[src/rtl/child_result_collector.sv]
`default_nettype none
// ============================================================================
// child_result_collector
//   Round-robin fan-in of NUM_CHILDREN result streams into one registered,
//   source-tagged output with a running accepted-transfer counter.
//   Revision: 1.0
// ============================================================================
module child_result_collector #(
   parameter int NUM_CHILDREN = 10,
   parameter int DATA_W       = 8,
   parameter int SRC_W        = 4,
   parameter int CNT_W        = 16
) (
   input  logic                           clk,
   input  logic                           rst,
   input  logic [NUM_CHILDREN-1:0]        in_valid,
   input  logic [NUM_CHILDREN*DATA_W-1:0] in_data,
   output logic [NUM_CHILDREN-1:0]        in_ready,
   output logic                           out_valid,
   output logic [DATA_W-1:0]              out_data,
   output logic [SRC_W-1:0]               out_src,
   input  logic                           out_ready,
   output logic [CNT_W-1:0]               xfer_count
);

   localparam logic [SRC_W-1:0] c_LAST = SRC_W'(NUM_CHILDREN - 1);
   localparam logic [SRC_W:0]   c_NUM  = (SRC_W + 1)'(NUM_CHILDREN);

   logic [SRC_W-1:0]  r_ptr;
   logic              r_out_valid;
   logic [DATA_W-1:0] r_out_data;
   logic [SRC_W-1:0]  r_out_src;
   logic [CNT_W-1:0]  r_count;

   logic [NUM_CHILDREN-1:0] w_rot;
   logic [SRC_W:0]          w_sum;
   logic [SRC_W-1:0]        w_grant;
   logic                    w_any;
   logic                    w_space;
   logic                    w_accept;
   logic [DATA_W-1:0]       w_payload [NUM_CHILDREN];

   // Rotate valids so bit 0 is the child at the pointer; first set bit wins.
   assign w_rot = NUM_CHILDREN'({in_valid, in_valid} >> r_ptr);

   always_comb begin
      w_any   = 1'b0;
      w_grant = '0;
      w_sum   = '0;
      for (int k = 0; k < NUM_CHILDREN; k++) begin
         if (!w_any && w_rot[k]) begin
            w_any   = 1'b1;
            w_sum   = {1'b0, r_ptr} + (SRC_W + 1)'(k);
            w_grant = (w_sum >= c_NUM) ? SRC_W'(w_sum - c_NUM) : SRC_W'(w_sum);
         end
      end
   end

   assign w_space  = !r_out_valid || out_ready;
   assign w_accept = !rst && w_any && w_space;

   generate
      for (genvar i = 0; i < NUM_CHILDREN; i++) begin : g_chan
         assign w_payload[i] = in_data[i*DATA_W +: DATA_W];
         assign in_ready[i]  = w_accept && (w_grant == SRC_W'(i));
      end
   endgenerate

   always_ff @(posedge clk) begin
      if (rst) begin
         r_ptr       <= '0;
         r_out_valid <= 1'b0;
         r_out_data  <= '0;
         r_out_src   <= '0;
         r_count     <= '0;
      end else if (w_accept) begin
         r_out_valid <= 1'b1;
         r_out_data  <= w_payload[w_grant];
         r_out_src   <= w_grant;
         r_ptr       <= (w_grant == c_LAST) ? '0 : w_grant + 1'b1;
         r_count     <= r_count + 1'b1;
      end else if (out_ready) begin
         r_out_valid <= 1'b0;
      end
   end

   assign out_valid  = r_out_valid;
   assign out_data   = r_out_data;
   assign out_src    = r_out_src;
   assign xfer_count = r_count;

endmodule
`default_nettype wire

[config.mk]
export PLATFORM = asap7
export DESIGN_NAME = child_result_collector
export DESIGN_NICKNAME = d
export VERILOG_FILES = /design/src/rtl/child_result_collector.sv
export SDC_FILE = /design/constraint.sdc
export NUM_CORES = 1
export LEC_CHECK = 0
export BUFFER_PORTS_ARGS = -buffer_cell BUFx2_ASAP7_75t_R
export CAP_MARGIN = 20
export CORE_MARGIN = 0.75
export CORE_UTILIZATION = 40
export CORNER = BC
export CTS_BUF_LIST = BUFx16f_ASAP7_75t_R
export CTS_CLUSTER_SIZE = 10
export DETAILED_ROUTE_END_ITERATION = 7
export PLACE_DENSITY_LB_ADDON = 0.15
export SYNTH_ARGS = -nofsm -noshare
export SYNTH_HDL_FRONTEND = slang
export SYNTH_SLANG_ARGS = --single-unit
[constraint.sdc]
# times in ps, capacitances in fF
create_clock -name clk -period 860 [get_ports clk]
set_input_delay 172 -clock clk [delete_from_list [all_inputs] [get_ports clk]]
set_output_delay 172 -clock clk [all_outputs]
set_load 1 [all_outputs]
==> reports/results.txt, run 1 <==
R2R Path End = out_data[4]$_SDFFE_PP0P_
vias per cell = 8.209
CP Data Required Time = 688 ps
Die Ht = 14.57 µm
CTS buffer count = 5
Root Buffer = BUFx16f
synth unique cells = 44
width of the die = 14.57 µm
routed wire length = 1865 µm
async set-reset flop share out of synthesis = 0
Net count, final = 780
Total Routing Usage GR = 0.1029
GR Overflow Total = 0
vias in the first global route = 5685
GRT Max-Usage Layer = M2
post-synth top area share = 0.1408
R2R cell count = 13
DRT iter0 DRCs = 240
RSZ-0062 raised after global routing = false
clk sinks = 33
DRC viols = 0
fin crit period = 746.7 ps
CP max stage cell = NAND2x1
# fillers = 936
P&R area growth vs syn = 15.08%
CP Launch Type = flip-flop
Final Util = 0.4664
warnings from Yosys = 1
Slew HR = 0.2938
max cap viols = 0
layout cell share with drive strength beyond 1 = 0.4745
CP max FO = 38
input/output buffers = 131
slowest stage delay, CP = 65 ps
Top Ports = 132
sequential cell area = 9.623 µm²
crit path from = r_ptr[0]$_SDFFE_PP0P_
multi-input logic area = 51.92 µm²
Synth Register Bits = 33
antenna-violating nets left = 0
core box area = 168.7 µm²
detailed-route via count = 6428
ant diodes = 0
CP arrival = 575 ps
initial core utilization = 0.4053
worst-margin pin slew = 226.0 ps
Post CTS Setup Buffer Count = 0
first-pass GRT wire length = 2855 µm
Detail Placement HPWL = 1415 µm
htree depth = 2
syn_area_per_cell = 0.1143 µm²
GR Util M3 = 0.2118
reg-to-reg startpoint = r_ptr[0]$_SDFFE_PP0P_
Leak = 47.69 nW
setup TNS = 0 ps
TritonCTS clock tree = done
final setup fails = 0
CP cell instances = BUFx3, INVx1, BUFx3, OA211x2, OR2x2, AO221x1, AND4x2, NAND2x1, OAI21x1, AND2x2, AND3x1, BUFx2
CTS resizes = 0
Mapped Cells = 598
skew final = 2.031 ps
global placement routability congestion = 0.5934
clock tree buffer depth = 2
VDD IR max = 2.455 mV
largest net degree at the start of global routing = 39
row count = 48
type of the most critical hold path = reg -> reg
overall die area = 212.3 µm²
outcome = finished clean
Worst Setup EP = in_ready[7]
sequential fraction of the synthesis area = 0.1408
Pre-antenna DRT Iters = 4
cell mode on critical path = BUFx3
Clock Latency Late Sink = 32 ps
Hold Path Origin = out_src[2]$_SDFFE_PP0P_
reg2reg setup slack = 245 ps
synth top area cells = DFFHQNx1 (14%), OA211x2 (11%), AO21x1 (9.3%)
Reg clk slew, reported paths = 8 ps
ys flop type = DFFHQNx1
DR WL/cell = 2.382 µm
post-synthesis net count = 691
GR Util M2 = 0.2384
WS Path Type = reg -> out
Post-CTS Hold Fix Bufs = 0
power density cells = 11050 nW/µm²
synthesized area = 68.35 µm²
Setup crit end kind = output pin
Synth area leader = DFFHQNx1
period utilization = 0.8683
Global Route M4 Usage = 0.02122
max-slew violations = 0
FMAX = 1339 MHz
count of final hold-check violations = 0
## cell usage in the layout, fill, tap and decap left out, types with 6 or more instances in the layout
master    count
AND2x2       42
INVx1        44
OA21x2       23
NOR3x1       12
DFFHQNx1     33
BUFx16f       6
AND3x1       37
OR4x1         6
AO222x2       7
OA31x2        8
NOR2x1       17
OAI21x1       8
NAND2x1      34
AO21x1       73
AOI22x1       6
OR5x1         6
AO31x2        6
AND4x1       12
AOI21x1       9
AOI211x1      7
XNOR2x2       9
BUFx3         9
OR3x1        22
OA211x2      65
BUFx2       131
AO221x1      14
## registers in the layout, indices dropped and copies added (netlist names)
name and cells:
out_src 4, out_data 8, out_valid 1, r_ptr 4
xfer_count 16
## how the worst min path moves through the flow
stage	end	slack, ps	cells after the start
2_1_floorplan	out_src[0]$_SDFFE_PP0P_	35	1
3_3_place_gp	out_src[2]$_SDFFE_PP0P_	36	1
3_5_place_dp	out_src[2]$_SDFFE_PP0P_	36	1
4_1_cts	out_src[2]$_SDFFE_PP0P_	37	1
5_1_grt	out_src[2]$_SDFFE_PP0P_	38	1
6_report	out_src[2]$_SDFFE_PP0P_	37	1
## cell type report
type                       count  share of cell area
tap                           96             0.03559
sequential                    33              0.1223
timing repair buffer         140              0.1314
clock inverter                 1           0.0007414
clock buffer                   6             0.02447
inverter                      45             0.02539
multi-input combinational    462              0.6601
## worst max-delay path: cells and delay by family, from the launching register on
kind,cells,cell delay [ps]
AO/OA/AOI/OAI,3,155
buffers and inverters,4,152
flip-flops,1,35
AND/OR/NAND/NOR,5,164
## synthesized netlist by cell type (2+ instances only)
library cell / number
AO222x2: 7
INVx1: 44
AND2x4: 2
AO22x1: 5
OAI22x1: 2
AO31x2: 6
AOI211x1: 7
XNOR2x2: 9
OAI21x1: 8
OR3x1: 22
AND2x2: 42
AOI22x1: 6
AND3x1: 37
AO221x1: 14
AND5x1: 2
OA31x2: 8
AO21x1: 73
BUFx2: 40
NAND2x1: 34
BUFx3: 14
BUFx6f: 2
AO211x2: 5
OR4x1: 6
OA211x2: 65
NOR3x1: 12
AND4x1: 12
OA21x2: 23
OR5x1: 6
AOI21x1: 9
OR2x2: 5
DFFHQNx1: 33
NAND3x1: 2
NOR2x1: 17
AO32x1: 5
AOI221x1: 5
## metrics by stage
stage / hold WS, ps / total power, mW / setup slack [ps] / cells / area, µm²
final: 36.56 / 0.8690 / 113.3 / 783 / 78.66
after global placement: 35.95 / 0.7727 / 139.1 / 776 / 76.68
after detailed placement: 35.81 / 0.7742 / 130.5 / 776 / 76.68
after floorplan: 34.62 / 0.7142 / 239.5 / 598 / 68.35
after CTS: 36.68 / 0.8654 / 130.6 / 783 / 78.66
after global routing: 37.85 / 0.8972 / 102.3 / 783 / 78.66
## layer usage
layer	wire [µm]	vias up
M4	211	86
M6	0	2
M2	681	3419
M5	73	2
M3	898	490
M1	-	2429
M7	0	-
## kinds of logic after synthesis
family	synth area share
AO/OA/AOI/OAI	0.4537
XOR/XNOR	0.02346
flip-flops	0.1408
buffers and inverters	0.09962
AND/OR/NAND/NOR	0.2824
## power breakdown
group | switching (mW) | internal [mW]
Combinational | 0.361 | 0.326
Sequential | 0.0110 | 0.0812
Clock | 0.0264 | 0.0636
(Power assumes the default switching activity.)
==> inputs of run 2 (changes only) <==
==> constraint.sdc (replaced) <==
# times in ps, capacitances in fF
create_clock -name clk -period 860 [get_ports clk]
set_input_delay 86 -clock clk [delete_from_list [all_inputs] [get_ports clk]]
set_output_delay 86 -clock clk [all_outputs]
set_load 1 [all_outputs]
==> run 2 against run 1 <==
  * Clock skew increased by 0.95 ps
  * Non-clock buffer count decreased by 1
  * Sequential share of layout area about the same
  * Flip-flop and latch count unchanged
  * Power about the same
  * Clock power increased by 2.3%
  * Register-to-register slack improved by 30 ps
  * Global-route usage decreased by 0.058 points
  * Count of clock-buffer cells in the layout unchanged
  * Sequential power decreased by 2.9%
==> reports/results.txt, run 2 (same netlist as run 1, synthesis figures left out) <==
clk sinks = 33 (unchanged)
Final Non-Filler Cells = 783 (unchanged)
worst path bufs/invs = 3 (-1)
Die Ht = 14.57 µm (unchanged)
Net count, final = 779 (-0.13%)
row count = 48 (unchanged)
Post-CTS Hold Fix Bufs = 0 (unchanged)
routed wire length = 1863 µm (-0.11%)
TritonCTS clock tree = done
CTS buffer count = 5 (unchanged)
Clock Latency Late Sink = 32 ps (about the same)
CTS resizes = 0 (unchanged)
ant diodes = 0 (unchanged)
DR WL/cell = 2.379 µm (-0.11%)
CP Data Required Time = 774 ps (+86 ps)
DRC viols = 0 (unchanged)
clock tree buffer depth = 2 (unchanged)
Leak = 47.67 nW (about the same)
worst-margin pin slew = 165.7 ps (-60.26 ps)
initial core utilization = 0.4053 (unchanged)
input/output buffers = 131 (unchanged)
setup TNS = 0 ps (unchanged)
DRT iter0 DRCs = 245 (+2.1%)
type of the most critical hold path = reg -> reg
antenna-violating nets left = 0 (unchanged)
GR Overflow Total = 0 (unchanged)
WS Path Type = reg -> out
CP max stage cell = INVx1
Reg clk slew, reported paths = 9 ps (about the same)
fin crit period = 634.0 ps (-112.7 ps)
count of final hold-check violations = 0 (unchanged)
max-slew violations = 0 (unchanged)
slowest stage delay, CP = 68 ps (+2 ps)
htree depth = 2 (unchanged)
overall die area = 212.3 µm² (unchanged)
RSZ-0062 raised after global routing = false
P&R area growth vs syn = 15.06% (about the same)
VDD IR max = 2.338 mV (-4.8%)
CP max FO = 38 (unchanged)
Total Routing Usage GR = 0.1023 (-0.0005812)
first-pass GRT wire length = 2836 µm (-0.67%)
Pre-antenna DRT Iters = 4 (unchanged)
CP cell instances = BUFx3, INVx1, OA211x2, OR3x1, AND3x1, AO221x1, AND4x2, NAND2x1, OA21x2, AND3x1, AND2x2, BUFx2
vias per cell = 8.198 (-0.14%)
detailed-route via count = 6419 (-0.14%)
Detail Placement HPWL = 1431 µm (+1.1%)
vias in the first global route = 5644 (-0.72%)
Slew HR = 0.4821 (+0.1883)
core box area = 168.7 µm² (unchanged)
global placement routability congestion = 0.5967 (+0.56%)
Root Buffer = BUFx16f
layout cell share with drive strength beyond 1 = 0.4745 (unchanged)
largest net degree at the start of global routing = 43 (+10%)
CP delay by family, top = simple AND/OR/NAND/NOR gates
cell mode on critical path = AND3x1
final setup fails = 0 (unchanged)
DP Cell Count = 775 (-0.13%)
Post CTS Setup Buffer Count = 0 (unchanged)
most frequent cells in the layout = BUFx2 (131), AO21x1 (73), OA211x2 (65), INVx1 (44), AND2x2 (42)
skew final = 2.979 ps (+0.9474 ps)
power density cells = 11060 nW/µm² (about the same)
most common cell after layout, fill and taps aside = BUFx2
FMAX = 1577 MHz (+18%)
period utilization = 0.7372 (-0.1311)
Largest register FFs = 16 (unchanged)
Top Ports = 132 (unchanged)
width of the die = 14.57 µm (unchanged)
outcome = finished clean
max cap viols = 0 (unchanged)
CP Launch Type = flip-flop
Setup crit end kind = output pin
CP arrival = 548 ps (-27 ps)
[run 2: cell types whose count changed in the layout (fill, tap and decap cells not counted), sizes merged]
cell	delta
INV	+1
BUF	-1
[run 2: worst register-to-register path, stage by stage (launching register included)]
cell,delay [ps]
DFFHQNx1,36
BUFx3,30
INVx1,82
OA211x2,64
OR3x1,29
AND3x1,17
AO221x1,60
AND4x2,34
NAND2x1,66
OAI21x1,33
BUFx3,41
AO21x1,40
AO222x2,32
OA21x2,17
[run 2: path summary, 6_finish.rpt]
check | slack (ps) | start | to | depth (start not counted)
setup / recovery | 226 | r_ptr[3]$_SDFFE_PP0P_ | in_ready[4] | 12
hold / removal | 36 | out_src[0]$_SDFFE_PP0P_ | out_src[0]$_SDFFE_PP0P_ | 1
setup reg to reg | 275 | r_ptr[3]$_SDFFE_PP0P_ | out_data[4]$_SDFFE_PP0P_ | 13
hold reg to reg | 36 | out_src[0]$_SDFFE_PP0P_ | out_src[0]$_SDFFE_PP0P_ | 1
[run 2: metal layers]
metal / part of all wire / track usage / wire length (µm) / vias up
M7: 0 / 0 / 0 / -
M4: 0.095 / 0.01821 / 177 / 79
M6: 0 / 0 / 0 / 0
M5: 0.040 / 0.02606 / 74 / 0
M1: - / - / - / 2428
M2: 0.38 / 0.2368 / 712 / 3442
M3: 0.48 / 0.2128 / 897 / 470
[run 2: cell type report]
cell class                      count  area, µm²
Fill cell                         942      90.02
Clock inverter                      2     0.1312
Inverter                           45      1.997
Tap cell                           96      2.799
Timing Repair Buffer              139      10.25
Multi-Input combinational cell    462      51.92
Clock buffer                        6      1.925
Sequential cell                    33      9.623
[run 2: report_power, final]
group | internal [mW] | switching [mW] | total, mW
Clock | 0.0642 | 0.0279 | 0.0921
Combinational | 0.324 | 0.364 | 0.688
Sequential | 0.0811 | 0.00835 | 0.0895
Total | 0.470 | 0.400 | 0.869
[run 2: metrics by stage]
| stage | worst slack [ps] | instance area (µm²) | hold WS (ps) | util | power [mW] |
|---|---|---|---|---|---|
| after floorplan | 411.5 | 68.35 | 34.62 | - | 0.7142 |
| after global placement | 286.0 | 76.59 | 35.79 | 0.4541 | 0.7711 |
| after detailed placement | 279.9 | 76.59 | 35.35 | 0.4541 | 0.7717 |
| after CTS | 242.1 | 78.64 | 35.93 | 0.4663 | 0.8646 |
| after global routing | 217.7 | 78.64 | 37.04 | 0.4663 | 0.8966 |
| final | 226.0 | 78.64 | 35.93 | 0.4663 | 0.8695 |
